==> src/rtl/slave_load_ctrl_if.sv <==
// -----------------------------------------------------------------------------
// slave_load_ctrl_if
//   Bundles the AHB read-side handshake of the slave together with the
//   synchronous RAM read port that the load controller drives.
//
//   AHB side : hsel, htrans, hwrite, hsize, haddr, hready_in   (to slave)
//              hreadyout, hresp, hrdata                         (from slave)
//   RAM side : ram_rd_en, ram_addr                              (from slave)
//              ram_rd_data                                      (to slave)
//
//   modport slave  : view taken by slave_load_ctrl
//   modport master : view taken by the surrounding bus fabric / RAM model
// -----------------------------------------------------------------------------
interface slave_load_ctrl_if #(
   parameter int ADDR_W = 32
);
   logic              hsel;
   logic [1:0]        htrans;
   logic              hwrite;
   logic [2:0]        hsize;
   logic [ADDR_W-1:0] haddr;
   logic              hready_in;
   logic              hreadyout;
   logic              hresp;
   logic [31:0]       hrdata;
   logic              ram_rd_en;
   logic [ADDR_W-3:0] ram_addr;
   logic [31:0]       ram_rd_data;

   modport slave (
      input  hsel, htrans, hwrite, hsize, haddr, hready_in, ram_rd_data,
      output hreadyout, hresp, hrdata, ram_rd_en, ram_addr
   );

   modport master (
      output hsel, htrans, hwrite, hsize, haddr, hready_in, ram_rd_data,
      input  hreadyout, hresp, hrdata, ram_rd_en, ram_addr
   );
endinterface

==> src/rtl/slave_load_ctrl.sv <==
// -----------------------------------------------------------------------------
// slave_load_ctrl
//   Read-side data path of the AHB slave. An accepted read issues one word
//   read to the synchronous RAM, waits RAM_LAT cycles, extracts the addressed
//   byte / halfword / word (zero-extended, right-justified) and returns it on
//   hrdata with RAM_LAT+1 data-phase wait states. Writes, IDLE/BUSY transfers
//   and unselected cycles never touch the RAM.
//
//   Ports
//     hclk    : clock, rising edge
//     hreset  : asynchronous, active-high reset
//     bus     : slave_load_ctrl_if.slave (AHB handshake + RAM read port)
//
//   Parameters
//     ADDR_W  : byte address width (must match the interface instance)
//     RAM_LAT : cycles from ram_rd_en sampled high to ram_rd_data valid, 1..8
//
//   Optional feature (macro SLV_MISALIGN_ERR_EN)
//     Defined   : misaligned half/word reads get a two-cycle ERROR response,
//                 no RAM access, hrdata cleared.
//     Undefined : low address bits are ignored for half/word reads and
//                 hresp is tied low.
// -----------------------------------------------------------------------------
module slave_load_ctrl #(
   parameter int ADDR_W  = 32,
   parameter int RAM_LAT = 1
) (
   input logic              hclk,
   input logic              hreset,
   slave_load_ctrl_if.slave bus
);

   localparam int CNT_W = 3;

   typedef enum logic [2:0] {
      S_IDLE,
      S_RD_ISSUE,
      S_RD_WAIT,
      S_RD_CAPT,
      S_RD_DONE,
      S_ERR_1,
      S_ERR_2
   } state_t;

   state_t            state_q,  state_d;
   logic [CNT_W-1:0]  cnt_q,    cnt_d;
   logic [2:0]        size_q,   size_d;
   logic [1:0]        lane_q,   lane_d;
   logic [ADDR_W-3:0] waddr_q,  waddr_d;
   logic [31:0]       hrdata_q, hrdata_d;

   logic rd_req;
   logic can_accept;
   logic misaligned;

   // Only NONSEQ/SEQ reads with the bus ready start a transfer.
   assign rd_req = bus.hsel & ((bus.htrans == 2'b10) | (bus.htrans == 2'b11)) &
                   ~bus.hwrite & bus.hready_in;

`ifdef SLV_MISALIGN_ERR_EN
   // Any hsize other than byte/half is a word access.
   assign misaligned = ((bus.hsize == 3'b001) & bus.haddr[0]) |
                       ((bus.hsize[2:1] != 2'b00) & (bus.haddr[1:0] != 2'b00));
`else
   assign misaligned = 1'b0;
`endif

   // Half reads look only at lane[1] and word reads at neither, which is what
   // forces misaligned addresses onto the aligned container.
   function automatic logic [31:0] extract(input logic [31:0] w,
                                           input logic [2:0]  sz,
                                           input logic [1:0]  lo);
      logic [31:0] r;
      case (sz)
         3'b000: begin
            case (lo)
               2'd0:    r = {24'b0, w[7:0]};
               2'd1:    r = {24'b0, w[15:8]};
               2'd2:    r = {24'b0, w[23:16]};
               default: r = {24'b0, w[31:24]};
            endcase
         end
         3'b001:  r = lo[1] ? {16'b0, w[31:16]} : {16'b0, w[15:0]};
         default: r = w;
      endcase
      return r;
   endfunction

   always_comb begin
      // NOTE: every signal written here gets a default first; a path that
      // skips an assignment would otherwise infer a latch.
      state_d    = state_q;
      cnt_d      = cnt_q;
      size_d     = size_q;
      lane_d     = lane_q;
      waddr_d    = waddr_q;
      hrdata_d   = hrdata_q;
      can_accept = 1'b0;

      case (state_q)
         S_IDLE: can_accept = 1'b1;
         S_RD_ISSUE: begin
            cnt_d   = CNT_W'(RAM_LAT - 1);
            state_d = (RAM_LAT == 1) ? S_RD_CAPT : S_RD_WAIT;
         end
         S_RD_WAIT: begin
            // Leave when the decremented count reaches zero, so RD_CAPT lands
            // exactly RAM_LAT cycles after RD_ISSUE.
            cnt_d = cnt_q - CNT_W'(1);
            if (cnt_q == CNT_W'(1)) state_d = S_RD_CAPT;
         end
         S_RD_CAPT: begin
            hrdata_d = extract(bus.ram_rd_data, size_q, lane_q);
            state_d  = S_RD_DONE;
         end
         S_RD_DONE: begin
            state_d    = S_IDLE;
            can_accept = 1'b1;
         end
`ifdef SLV_MISALIGN_ERR_EN
         S_ERR_1: state_d = S_ERR_2;
         S_ERR_2: begin
            state_d    = S_IDLE;
            can_accept = 1'b1;
         end
`endif
         default: state_d = S_IDLE;
      endcase

      // The ready cycles (IDLE, RD_DONE, ERR_2) double as address phases, so
      // back-to-back reads need no idle gap.
      if (can_accept && rd_req) begin
         size_d  = bus.hsize;
         lane_d  = bus.haddr[1:0];
         waddr_d = bus.haddr[ADDR_W-1:2];
         if (misaligned) begin
            state_d  = S_ERR_1;
            hrdata_d = '0;
         end else begin
            state_d  = S_RD_ISSUE;
         end
      end
   end

   always_ff @(posedge hclk or posedge hreset) begin
      if (hreset) begin
         state_q  <= S_IDLE;
         cnt_q    <= '0;
         size_q   <= '0;
         lane_q   <= '0;
         waddr_q  <= '0;
         hrdata_q <= '0;
      end else begin
         // NOTE: non-blocking updates so every flop samples pre-edge values.
         state_q  <= state_d;
         cnt_q    <= cnt_d;
         size_q   <= size_d;
         lane_q   <= lane_d;
         waddr_q  <= waddr_d;
         hrdata_q <= hrdata_d;
      end
   end

   assign bus.hreadyout = (state_q == S_IDLE) | (state_q == S_RD_DONE) |
                          (state_q == S_ERR_2);
`ifdef SLV_MISALIGN_ERR_EN
   assign bus.hresp     = (state_q == S_ERR_1) | (state_q == S_ERR_2);
`else
   assign bus.hresp     = 1'b0;
`endif
   assign bus.ram_rd_en = (state_q == S_RD_ISSUE);
   assign bus.ram_addr  = waddr_q;
   assign bus.hrdata    = hrdata_q;

endmodule

==> src/flat_wrapper.sv <==
// flat-port wrapper written by rule: the top's interface ports become plain ports
module slave_load_ctrl_flat 
#(
   parameter int ADDR_W  = 32,
   parameter int RAM_LAT = 1
)
  (hclk, hreset, bus_hsel, bus_htrans, bus_hwrite, bus_hsize, bus_haddr, bus_hready_in, bus_ram_rd_data, bus_hreadyout, bus_hresp, bus_hrdata, bus_ram_rd_en, bus_ram_addr);
  slave_load_ctrl_if #(.ADDR_W(ADDR_W)) bus_i ();
  input logic hclk;
  input logic hreset;
  input wire logic [$bits(bus_i.hsel)-1:0] bus_hsel;
  input wire logic [$bits(bus_i.htrans)-1:0] bus_htrans;
  input wire logic [$bits(bus_i.hwrite)-1:0] bus_hwrite;
  input wire logic [$bits(bus_i.hsize)-1:0] bus_hsize;
  input wire logic [$bits(bus_i.haddr)-1:0] bus_haddr;
  input wire logic [$bits(bus_i.hready_in)-1:0] bus_hready_in;
  input wire logic [$bits(bus_i.ram_rd_data)-1:0] bus_ram_rd_data;
  output wire logic [$bits(bus_i.hreadyout)-1:0] bus_hreadyout;
  output wire logic [$bits(bus_i.hresp)-1:0] bus_hresp;
  output wire logic [$bits(bus_i.hrdata)-1:0] bus_hrdata;
  output wire logic [$bits(bus_i.ram_rd_en)-1:0] bus_ram_rd_en;
  output wire logic [$bits(bus_i.ram_addr)-1:0] bus_ram_addr;
  assign bus_i.hsel = bus_hsel;
  assign bus_i.htrans = bus_htrans;
  assign bus_i.hwrite = bus_hwrite;
  assign bus_i.hsize = bus_hsize;
  assign bus_i.haddr = bus_haddr;
  assign bus_i.hready_in = bus_hready_in;
  assign bus_i.ram_rd_data = bus_ram_rd_data;
  assign bus_hreadyout = bus_i.hreadyout;
  assign bus_hresp = bus_i.hresp;
  assign bus_hrdata = bus_i.hrdata;
  assign bus_ram_rd_en = bus_i.ram_rd_en;
  assign bus_ram_addr = bus_i.ram_addr;
  slave_load_ctrl #(.ADDR_W(ADDR_W), .RAM_LAT(RAM_LAT)) u_core (.hclk(hclk), .hreset(hreset), .bus(bus_i));
endmodule
==> config.mk <==
export PLATFORM = asap7
export DESIGN_NAME = slave_load_ctrl_flat
export DESIGN_NICKNAME = d
export VERILOG_FILES = /design/src/rtl/slave_load_ctrl_if.sv /design/src/rtl/slave_load_ctrl.sv /design/src/flat_wrapper.sv
export SDC_FILE = /design/constraint.sdc
export NUM_CORES = 1
export LEC_CHECK = 0
export ABC_CLOCK_PERIOD_IN_PS = 320
export BUFFER_PORTS_ARGS = -buffer_cell BUFx2_ASAP7_75t_R
export CORE_MARGIN = 1
export CORE_UTILIZATION = 35
export CORNER = BC
export CTS_BUF_LIST = BUFx4_ASAP7_75t_R
export DETAILED_ROUTE_END_ITERATION = 6
export SLEW_MARGIN = 20
export SYNTH_ARGS = -nofsm -noshare
export SYNTH_HDL_FRONTEND = slang
export SYNTH_SLANG_ARGS = --single-unit
export TNS_END_PERCENT = 30
==> constraint.sdc <==
# times in ps, capacitances in fF
create_clock -name hclk -period 320 [get_ports hclk]
set_input_delay 32 -clock hclk [delete_from_list [all_inputs] [get_ports hclk]]
set_output_delay 32 -clock hclk [all_outputs]
set_load 1 [all_outputs]
Yosys cells after proc, flatten, opt, wreduce, memory -nomap -nowiden:

Cells that the tools add are included.

* add/subtract/negate cells: 1
* multipliers: 0
* divide/modulo/power cells: 0
* order comparisons: 0
* eq/ne operators: 13
* shift-type cells: 0
* mux-type cells: 8
* bitwise logic cells: 7
* reductions and logical operators: 7

Operators by type and width (number)
* $pmux W32 S2: 1
* $pmux W8 S3: 1
* $mux W16: 1
* $pmux W3 S4: 1
* $eq A3 B1 Y1 const B: 3
* $eq A2 B2 Y1 const B: 3
* $eq A3 B2 Y1 const B: 2
* $eq A3 B3 Y1 const B: 2
* $logic_not A3 Y1: 2
* $mux W3: 2
* $pmux W3 S2: 1
* $and A1 B1 Y1: 3
* $ne A3 B1 Y1 const B: 1
* $or A1 B1 Y1: 3
* $sub A3 B1 Y3 const B: 1
* $eq A2 B1 Y1 const B: 1
* $logic_not A2 Y1: 1
* $ne A2 B1 Y1 const B: 1
* $reduce_and A2 Y1: 1
* $reduce_bool A2 Y1: 1
* $reduce_or A2 Y1: 1
* $logic_and A1 B1 Y1: 1
* $mux W1: 1
* $not A1 Y1: 1

* bits in registers: 73
* bits in latches: 0
* RAM bits: 0
* memory bits (read-only): 0
* output and inout port bits: 65
* memories kept: 0

Longest topological paths before layout:

Gate-level depths: netlist of run 1.

* depth in word-level cells: 8
* depth in mapped cells: 7
* gate-level depth less buffers: 5

Worst setup path after synthesis of run 1:

Ideal clock, no wire load.

* kind: reg2reg
* start point: reg u_core.state_q[0]
* end point: reg u_core.waddr_q[24] (netlist: u_core.bus.ram_addr[24])
* setup time: 14.7 ps
* data arrival time: 158.4 ps
* slack: 146.9 ps
* stages on the path, launching flop included: 6
* path buffers: 1
* clock period less this slack: 173.1 ps
* cell sequence: DFFASRHQNx1 AND4x1 NAND3x1 BUFx3 OR2x2 OA21x2

* cells in the longest elaborated chain, start to end: 4

RTL lines
* from (decl): RTL line slave_load_ctrl.sv:45 `state_t state_q, state_d;`
* from (signal assigned): RTL line slave_load_ctrl.sv:155 `state_q <= state_d;`
* $eq A3 B3 Y1 or $logic_not A3 Y1 (tied branches): RTL line slave_load_ctrl.sv:100 `case (state_q)`
* $reduce_or A2 Y1 (no line) (*)
* $mux W1 (*): RTL line slave_load_ctrl.sv:100
* $logic_and A1 B1 Y1 (*): RTL line slave_load_ctrl.sv:132 `if (can_accept && rd_req) begin`
* to (signal assigned): RTL line slave_load_ctrl.sv:159 `waddr_q <= waddr_d;`
* to (decl): RTL line slave_load_ctrl.sv:49 `logic [ADDR_W-3:0] waddr_q, waddr_d;`

Every way passes the cells marked *; elsewhere a longest branch is shown, timed or not.
A chain may end at the register's enable or synchronous reset.

Worst setup path in the final report of run 1:

* start point: reg u_core.state_q[2]
* end point: reg u_core.hrdata_q[26] (netlist: u_core.bus.hrdata[26])

* cells in the longest elaborated chain, start to end: 1

RTL lines
* $eq A3 B2 Y1: RTL line slave_load_ctrl.sv:100
* to (signal assigned): RTL line slave_load_ctrl.sv:160 `hrdata_q <= hrdata_d;`
* to (decl): RTL line slave_load_ctrl.sv:50 `logic [31:0] hrdata_q, hrdata_d;`

Every way passes these cells.

==> results.tsv, run 1 <==
metric	value	unit
status	completed	
path_cells	INVx2 > OR3x2 > INVx3 > AND3x1 > AO21x2	
ys_seq_elements	73	
m2Wirelength	491	microns
powerDensity	24800	nW/um^2
r2r_cells	5	
whs	4.30	ps
cts.sinks	73	
syn-instance-count	399	
ant_nets	0	
final_util	0.470	
syn_avg_cell_area	0.141	sq um
yosysTopAreaCell	DFFASRHQNx1	
post-synth-top-count-cell	DFFASRHQNx1	
routedWlPerCell	1.89	microns
core-area	157	sq um
vias	4503	
clkPwrFrac	0.113	
ys_warn_count	1	
die_h	14.7	microns
ioPinCount	139	
yosys_most_used_dff	DFFASRHQNx1	
cap_violations	0	
design.die.area	215	sq um
initial_core_util	0.358	
clk-insertion-delay-late	48	ps
switchingPower	0.000643	W
p_comb_frac	0.496	
wl	1.36	mm
grt_first_pass_wirelength	2.10	mm
numCtsBuffers	9	
cts_tree	built	
grt_max_degree	74	
cell_internal_pwr	0.00118	W
worstMarginPinSlew	198	ps
track_usage	0.0782	
cts.clk_slew.worst_paths	18	ps
cp_max_fo	33	
crit_path_end_kind	flop	
cp_slowest_cell	DFFASRHQNx1	
synth-seq-area-share	0.493	
gp_congestion	0.573	
min_path_type	in2reg	
cts_resized	0	
place_hpwl	969	microns
rsz0062_at_grt	false	
area_growth	31.3	%
layout.nets	699	
fin_area	73.7	sq um
place_area	70.3	sq um
viasPerCell	6.24	
worst_hold_path.num_cells	3	
htreeDepth	3	
start_kind	flop	
r2r_slack	58	ps
cts-root-buf	BUFx4	
p_leak	35.5	nW
slowest_delay	66	ps
pwr-share-seq	0.392	
grt-ovfl-total	0	
max_freq	3.81	GHz
synth_area_leaders	DFFASRHQNx1 (49%), OA21x2 (8.4%), INVx1 (5.5%)	
cp.required	354	ps
dr.first_iter.drc_count	190	
fin_skew	3.14	ps
min_period	262	ps
drive_above_1_share	0.462	
peakVddDrop	0.00485	V
crit_arrival	296	ps
hold_violations	0	
max_slew_margin	0.381	
crit_type	reg2reg	
firstDrtPassIters	5	
synth_cell_types	30	
first_global_vias	4185	
fin_crit_sh	0.820	
fillers	836	
synthesis.area	56.1	sq um
drc	0	
cts_max_path_buffers	2	
setup_violations	0	
rows	46	
postSynth.asyncResetShare	1.00	
portBuffers	136	
wl_m4	208	microns
dieWidth	14.7	microns
num_antenna_cells	0	
synth_common_cells	DFFASRHQNx1 (73), INVx1 (70), OA21x2 (46), NAND2x1 (30), AO21x1 (24)	
slew_viol_final	0	
sw_frac_of_total	0.352	
tns	0	ps
m3_length	609	microns
yosysTopAreaCellShare	0.493	
==> sequential cells by signal (all words and copies together) (netlist names) <==
signal / cells
u_core.bus.ram_addr: 30
u_core.state_q: 3
u_core.lane_q: 2
u_core.bus.hrdata: 32
u_core.cnt_q: 3
u_core.size_q: 3
==> area by class of cell <==
cell class / instances / area (sq um) / area share
Clock buffer: 9 / 0.919 / 0.0125
Tap cell: 92 / 2.68 / 0.0364
Clock inverter: 7 / 0.481 / 0.00653
Sequential cell: 73 / 27.7 / 0.375
Timing Repair Buffer: 168 / 12.4 / 0.168
Tie cell: 74 / 3.24 / 0.0439
Multi-Input combinational cell: 226 / 23.1 / 0.313
Inverter: 73 / 3.27 / 0.0443
==> power groups by stage <==
stage               sequential, W  combinational [W]  clock [W]
floorplan                0.000688           0.000719          0
global placement         0.000724           0.000897          0
detailed placement       0.000725           0.000904          0
CTS                      0.000716           0.000914   0.000210
global route             0.000726           0.000956   0.000220
finish                   0.000716           0.000906   0.000206
==> per-layer routing <==
| layer | track usage | up-vias | share of wire |
|---|---|---|---|
| M4 | 0.0538 | 61 | 0.15 |
| M6 | 0 | 0 | 0 |
| M3 | 0.142 | 321 | 0.45 |
| M5 | 0.0254 | 0 | 0.037 |
| M2 | 0.166 | 2415 | 0.36 |
| M1 | - | 1706 | - |
| M7 | 0 | - | 0 |
==> worst max-delay path: cells and delay by family, from the launching register on <==
family                 cells  cell delay [ps]
AOI/OAI and AO/OA          1               12
DFF                        1               66
and+or+nand+nor            2               80
buffers and inverters      2               65
==> stage by stage <==
stage                     power [W]  instances  setup WS (ps)
after floorplan             0.00141        471            147
after global placement      0.00162        678           79.0
after detailed placement    0.00163        678           78.7
after CTS                   0.00184        722           72.5
after global routing        0.00190        722           55.0
final                       0.00183        722           57.7
==> final timing paths <==
path,from,to
max in group asynchronous,hreset,u_core.bus.hrdata[24]
worst max-delay path,u_core.state_q[2],u_core.bus.hrdata[26]
min in group asynchronous,hreset,u_core.bus.ram_addr[8]
worst min-delay path,bus_ram_rd_data[31],u_core.bus.hrdata[31]
worst min register to register,u_core.bus.hrdata[31],u_core.bus.hrdata[31]
worst max register to register,u_core.state_q[2],u_core.bus.hrdata[26]
==> logic make-up (layout without fill, tap and decap cells) <==
kind of cell	count (synthesis)	in the layout	synth area share
simple gates	106	106	0.170
buf+inv	98	257	0.0964
other cells	2	74	0.00156
compound gates	119	119	0.237
xor+xnor	1	1	0.00286
flops	73	73	0.493
==> what timing repair did <==
| action | CTS | global route |
|---|---|---|
| hold endpoints to repair | 28 | 0 |
| hold buffers | 28 | 0 |
| setup buffers | 0 | 0 |
| endpoints found under the setup margin | 0 | 0 |
==> placed cells by master, fill, tap and decap left out, drive strengths merged, types with 8 or more instances in the layout <==
master / Yosys / final
BUF: 25 / 177
AO221: 16 / 16
AO21: 37 / 37
INV: 73 / 80
AND4: 8 / 8
NAND2: 30 / 30
DFFASRHQN: 73 / 73
OR2: 8 / 8
AND3: 23 / 23
OA22: 15 / 15
OR3: 15 / 15
TIEHI: 1 / 73
AND2: 18 / 18
OA21: 46 / 46
No activity file was read; power rests on OpenSTA's default activity.
==> run 2: changes to the inputs <==
- ABC_CLOCK_PERIOD_IN_PS: 320 -> 270
- clock period: 320 -> 270 ps (I/O delays scaled with it)
==> results.tsv, run 2 (same netlist as run 1, synthesis figures left out) <==
metric	value	unit	change
status	completed		
cp_slowest_cell	NOR2x1		
max_freq	4.50	GHz	+18%
rsz0062_at_grt	false		
hold_violations	0		unchanged
cp_top_family	simple AND/OR/NAND/NOR gates		
cts_resized	0		unchanged
grt_max_degree	42		-43%
crit_arrival	265	ps	-31 ps
num_antenna_cells	0		unchanged
layout_commonest_cell	BUFx2		
design.die.area	215	sq um	unchanged
drive_above_1_share	0.473		+0.0109
area_growth	33.3	%	
crit_type	reg2reg		
max_slew_margin	0.670		+0.289
fin_area	74.8	sq um	+1.5%
fin_skew	2.81	ps	-0.329 ps
clkPwrFrac	0.114		about the same
wl	1.37	mm	+0.81%
fillers	840		+0.48%
post-cts-setup-buffers	0		unchanged
cts_max_path_buffers	2		unchanged
cap_violations	0		unchanged
slowest_delay	60	ps	-6 ps
layout.nets	712		+1.9%
sw_frac_of_total	0.350		-0.00140
core-area	157	sq um	unchanged
powerDensity	29200	nW/um^2	+18%
dr.first_iter.drc_count	103		-46%
cts.clk_slew.worst_paths	19	ps	about the same
ioPinCount	139		unchanged
crit_buf_inv	0		-2
ctsHoldBuffers	29		+3.6%
p_comb_frac	0.503		+0.007
worstMarginPinSlew	106	ps	-92.5 ps
place_area	70.7	sq um	+0.58%
crit_path_end_kind	flop		
die_h	14.7	microns	unchanged
peakVddDrop	0.00484	V	about the same
cts_tree	built		
cell_internal_pwr	0.00142	W	+20%
grt-ovfl-total	0		unchanged
drc	0		unchanged
firstDrtPassIters	5		unchanged
switchingPower	0.000765	W	+19%
ant_nets	0		unchanged
vias	4607		+2.3%
setup_violations	0		unchanged
final_cell_mix	BUFx2 (173), DFFASRHQNx1 (73), TIEHIx1 (73)		
min_path_type	in2reg		
place_hpwl	1.01	mm	+4.2%
track_usage	0.0789		+0.000703
dieWidth	14.7	microns	unchanged
viasPerCell	6.27		+0.50%
htreeDepth	3		unchanged
cp.required	313	ps	-41 ps
clk-insertion-delay-late	47	ps	about the same
cts.sinks	73		unchanged
min_period	222	ps	-40.1 ps
rows	46		unchanged
routedWlPerCell	1.87	microns	-0.97%
path_cells	NAND2x1 > NOR2x1 > AO221x1 > OA22x2		
start_kind	flop		
fin_crit_sh	0.823		+0.00325
cp_max_fo	17		-48%
grt_first_pass_wirelength	2.15	mm	+2.3%
pwr-share-seq	0.383		-0.009
p_leak	36.5	nW	+2.8%
slew_viol_final	0		unchanged
finalPower	0.00218	W	+19%
gp_congestion	0.565		-1.3%
tns	0	ps	unchanged
cts-root-buf	BUFx4		
first_global_vias	4339		+3.7%
numCtsBuffers	9		unchanged
initial_core_util	0.358		unchanged
largest_reg_flops	32		unchanged
whs	2.40	ps	-1.90 ps
portBuffers	136		unchanged
run 2: worst paths after layout:
kind / startpoint / endpoint / slack, ps / cells past startpoint
max in group asynchronous: hreset / u_core.bus.hrdata[12] / 183 / 4
worst max register to register: u_core.size_q[2] / u_core.bus.hrdata[3] / 48 / 4
worst min-delay path: bus_ram_rd_data[20] / u_core.bus.hrdata[20] / 2 / 3
min in group asynchronous: hreset / u_core.bus.ram_addr[16] / 13 / 3
worst min register to register: u_core.bus.ram_addr[9] / u_core.bus.ram_addr[9] / 48 / 2
worst max-delay path: u_core.size_q[2] / u_core.bus.hrdata[3] / 48 / 4
run 2: final cells by class:
class | instances | area, sq um | area share
Clock buffer | 10 | 1.02 | 0.0136
Timing Repair Buffer | 181 | 13.4 | 0.179
Inverter | 73 | 3.27 | 0.0436
Tap cell | 92 | 2.68 | 0.0359
Tie cell | 74 | 3.24 | 0.0433
Clock inverter | 6 | 0.423 | 0.00565
Multi-Input combinational cell | 226 | 23.1 | 0.309
Sequential cell | 73 | 27.7 | 0.370
run 2: routing by layer:
layer	wire length, microns	track usage	part of all wire
M7	0	0	0
M6	0	0	0
M5	49	0.0262	0.036
M4	183	0.0417	0.13
M3	618	0.144	0.45
M2	520	0.178	0.38
run 2: power by group through the flow:
| stage | combinational (W) | clock, W | sequential [W] |
|---|---|---|---|
| floorplan | 0.000852 | 0 | 0.000815 |
| global placement | 0.00108 | 0 | 0.000848 |
| detailed placement | 0.00109 | 0 | 0.000848 |
| CTS | 0.00110 | 0.000253 | 0.000839 |
| global route | 0.00116 | 0.000265 | 0.000849 |
| finish | 0.00110 | 0.000249 | 0.000837 |
run 2: per-stage QoR:
| step | setup slack [ps] | std cells | utilization |
|---|---|---|---|
| after floorplan | 96.9 | 471 | - |
| after detailed placement | 52.1 | 682 | 0.450 |
| after CTS | 49.7 | 727 | 0.473 |
| after global placement | 55.6 | 682 | 0.450 |
| final | 47.8 | 735 | 0.477 |
| after global routing | 40.6 | 735 | 0.477 |
run 2: worst register-to-register path: stages, from the launching register on:
cell and delay [ps]:
DFFASRHQNx1 53, NAND2x1 50, NOR2x1 61, AO221x1 36, OA22x2 19
==> run 3: changes to the inputs <==
- ABC_CLOCK_PERIOD_IN_PS: 270 -> 180
- clock period: 270 -> 180 ps (I/O delays scaled with it)
==> results.tsv, run 3 (same netlist as run 1, synthesis figures left out) <==
metric	value	unit	change
finalPower	0.00332	W	+52%
cp_max_fo	11		-6
design.die.area	215	sq um	unchanged
initial_core_util	0.358		unchanged
viasPerCell	5.97		-4.8%
core-area	157	sq um	unchanged
track_usage	0.0804		+0.00151
htreeDepth	3		unchanged
clkPwrFrac	0.105		-0.009
max_freq	5.70	GHz	+27%
firstDrtPassIters	4		-1
min_path_type	in2reg		
crit_type	reg2reg		
ant_nets	0		unchanged
cts.sinks	73		unchanged
wl	1.38	mm	+0.44%
dieWidth	14.7	microns	unchanged
cts-root-buf	BUFx4		
grt_max_degree	49		+17%
final_cell_mix	BUFx2 (221), DFFASRHQNx1 (73), TIEHIx1 (73)		
setup_ws	4.52	ps	-43.3 ps
numCtsBuffers	9		unchanged
cap_violations	0		unchanged
vias	4702		+2.1%
drc	0		unchanged
rows	46		unchanged
clk-insertion-delay-late	46	ps	about the same
ioPinCount	139		unchanged
die_h	14.7	microns	unchanged
whs	3.30	ps	+0.895 ps
rsz0062_at_grt	true		
cell_internal_pwr	0.00218	W	+54%
crit_path_end_kind	flop		
r2r_start	u_core.state_q[0]		
place_inst	688		+0.88%
fin_crit_sh	0.975		+0.152
cp-endpoint	u_core.lane_q[1]		
crit_arrival	210	ps	-55 ps
cp.required	215	ps	-99 ps
r2r-end	u_core.lane_q[1]		
peakVddDrop	0.00773	V	+60%
powerDensity	41900	nW/um^2	+44%
layout_commonest_cell	BUFx2		
cts_max_path_buffers	2		unchanged
layout.nets	768		+7.9%
max_slew_margin	0.763		+0.0931
status	completed		
grt_first_pass_wirelength	2.18	mm	+1.4%
worstMarginPinSlew	75.9	ps	-29.8 ps
cts.clk_slew.worst_paths	16	ps	-3 ps
cts_tree	built		
setup_violations	0		unchanged
fin_cells	788		+7.2%
switchingPower	0.00113	W	+48%
dr.first_iter.drc_count	148		+44%
p_comb_frac	0.523		+0.020
place_area	71.4	sq um	+0.99%
start_kind	flop		
grt-ovfl-total	0		unchanged
gp_congestion	0.572		+1.2%
area_growth	40.8	%	
pre_cts_ws	10.6	ps	-41.5 ps
portBuffers	136		unchanged
r2r_slack	5	ps	-43 ps
drive_above_1_share	0.514		+0.0416
first_global_vias	4614		+6.3%
fin_skew	2.51	ps	-0.295 ps
fin_area	79.1	sq um	+5.7%
slew_viol_final	0		unchanged
routedWlPerCell	1.75	microns	-6.3%
worstSetupStartpoint	u_core.state_q[0]		
r2r_cells	6		+2
sw_frac_of_total	0.342		-0.00819
largest_reg_flops	32		unchanged
min_period	175	ps	-46.7 ps
p_leak	39.6	nW	+8.6%
place_hpwl	999	microns	-1.1%
hold_violations	0		unchanged
num_antenna_cells	0		unchanged
pwr-share-seq	0.372		-0.011
worst_hold_path.num_cells	3		unchanged
==> run 3: what timing repair did <==
action / CTS / global route
hold buffers: 82 / 3
setup buffers: 1 / 1
endpoints found under the setup margin: 1 / 8
hold endpoints to repair: 126 / 3
resized for setup: 1 / 2
==> run 3: final cells by class <==
type,instances,area [sq um]
clock buffer,11,1.12
clock inverter,2,0.117
fill,824,77.9
inverter,73,3.30
multi-input combinational,226,23.1
sequential,73,27.7
tap,92,2.68
tie,74,3.24
timing repair buffer,237,17.8
==> run 3: worst max-delay path: stages (launching register included) <==
cell and delay (ps):
DFFASRHQNx1 45, BUFx3 17, AND4x1 17, NAND3x2 23
BUFx3 26, OR2x2 18, OA21x2 15
==> run 3: how the worst min path moves through the flow <==
stage | startpoint | slack, ps | endpoint
after floorplan | bus_haddr[2] | 23 | u_core.bus.ram_addr[0]
after global placement | bus_haddr[17] | 34 | u_core.bus.ram_addr[15]
after detailed placement | bus_haddr[23] | 34 | u_core.bus.ram_addr[21]
after CTS | bus_ram_rd_data[13] | 1 | u_core.bus.hrdata[13]
after global routing | bus_ram_rd_data[11] | 0.007 | u_core.bus.hrdata[11]
final | bus_ram_rd_data[11] | 3 | u_core.bus.hrdata[11]
==> run 3: per-stage QoR <==
step / utilization / setup TNS (ps)
floorplan: - / 0
global placement: 0.455 / 0
detailed placement: 0.455 / 0
CTS: 0.501 / 0
global route: 0.504 / -3.74
finish: 0.504 / 0
==> run 3: power by group through the flow <==
stage / Clock [W] / Combinational (W) / Sequential (W)
CTS: 0.000354 / 0.00174 / 0.00123
global route: 0.000374 / 0.00183 / 0.00125
finish: 0.000347 / 0.00173 / 0.00123
global placement: 0 / 0.00167 / 0.00125
detailed placement: 0 / 0.00168 / 0.00125
floorplan: 0 / 0.00128 / 0.00122
==> run 3: routing by layer <==
layer / global-route usage / vias to the layer above / routed length, microns
M1: - / 1841 / -
M2: 0.171 / 2506 / 503
M3: 0.151 / 297 / 635
M4: 0.0437 / 58 / 185
M5: 0.0310 / 0 / 54
M6: 0 / 0 / 0
M7: 0 / - / 0
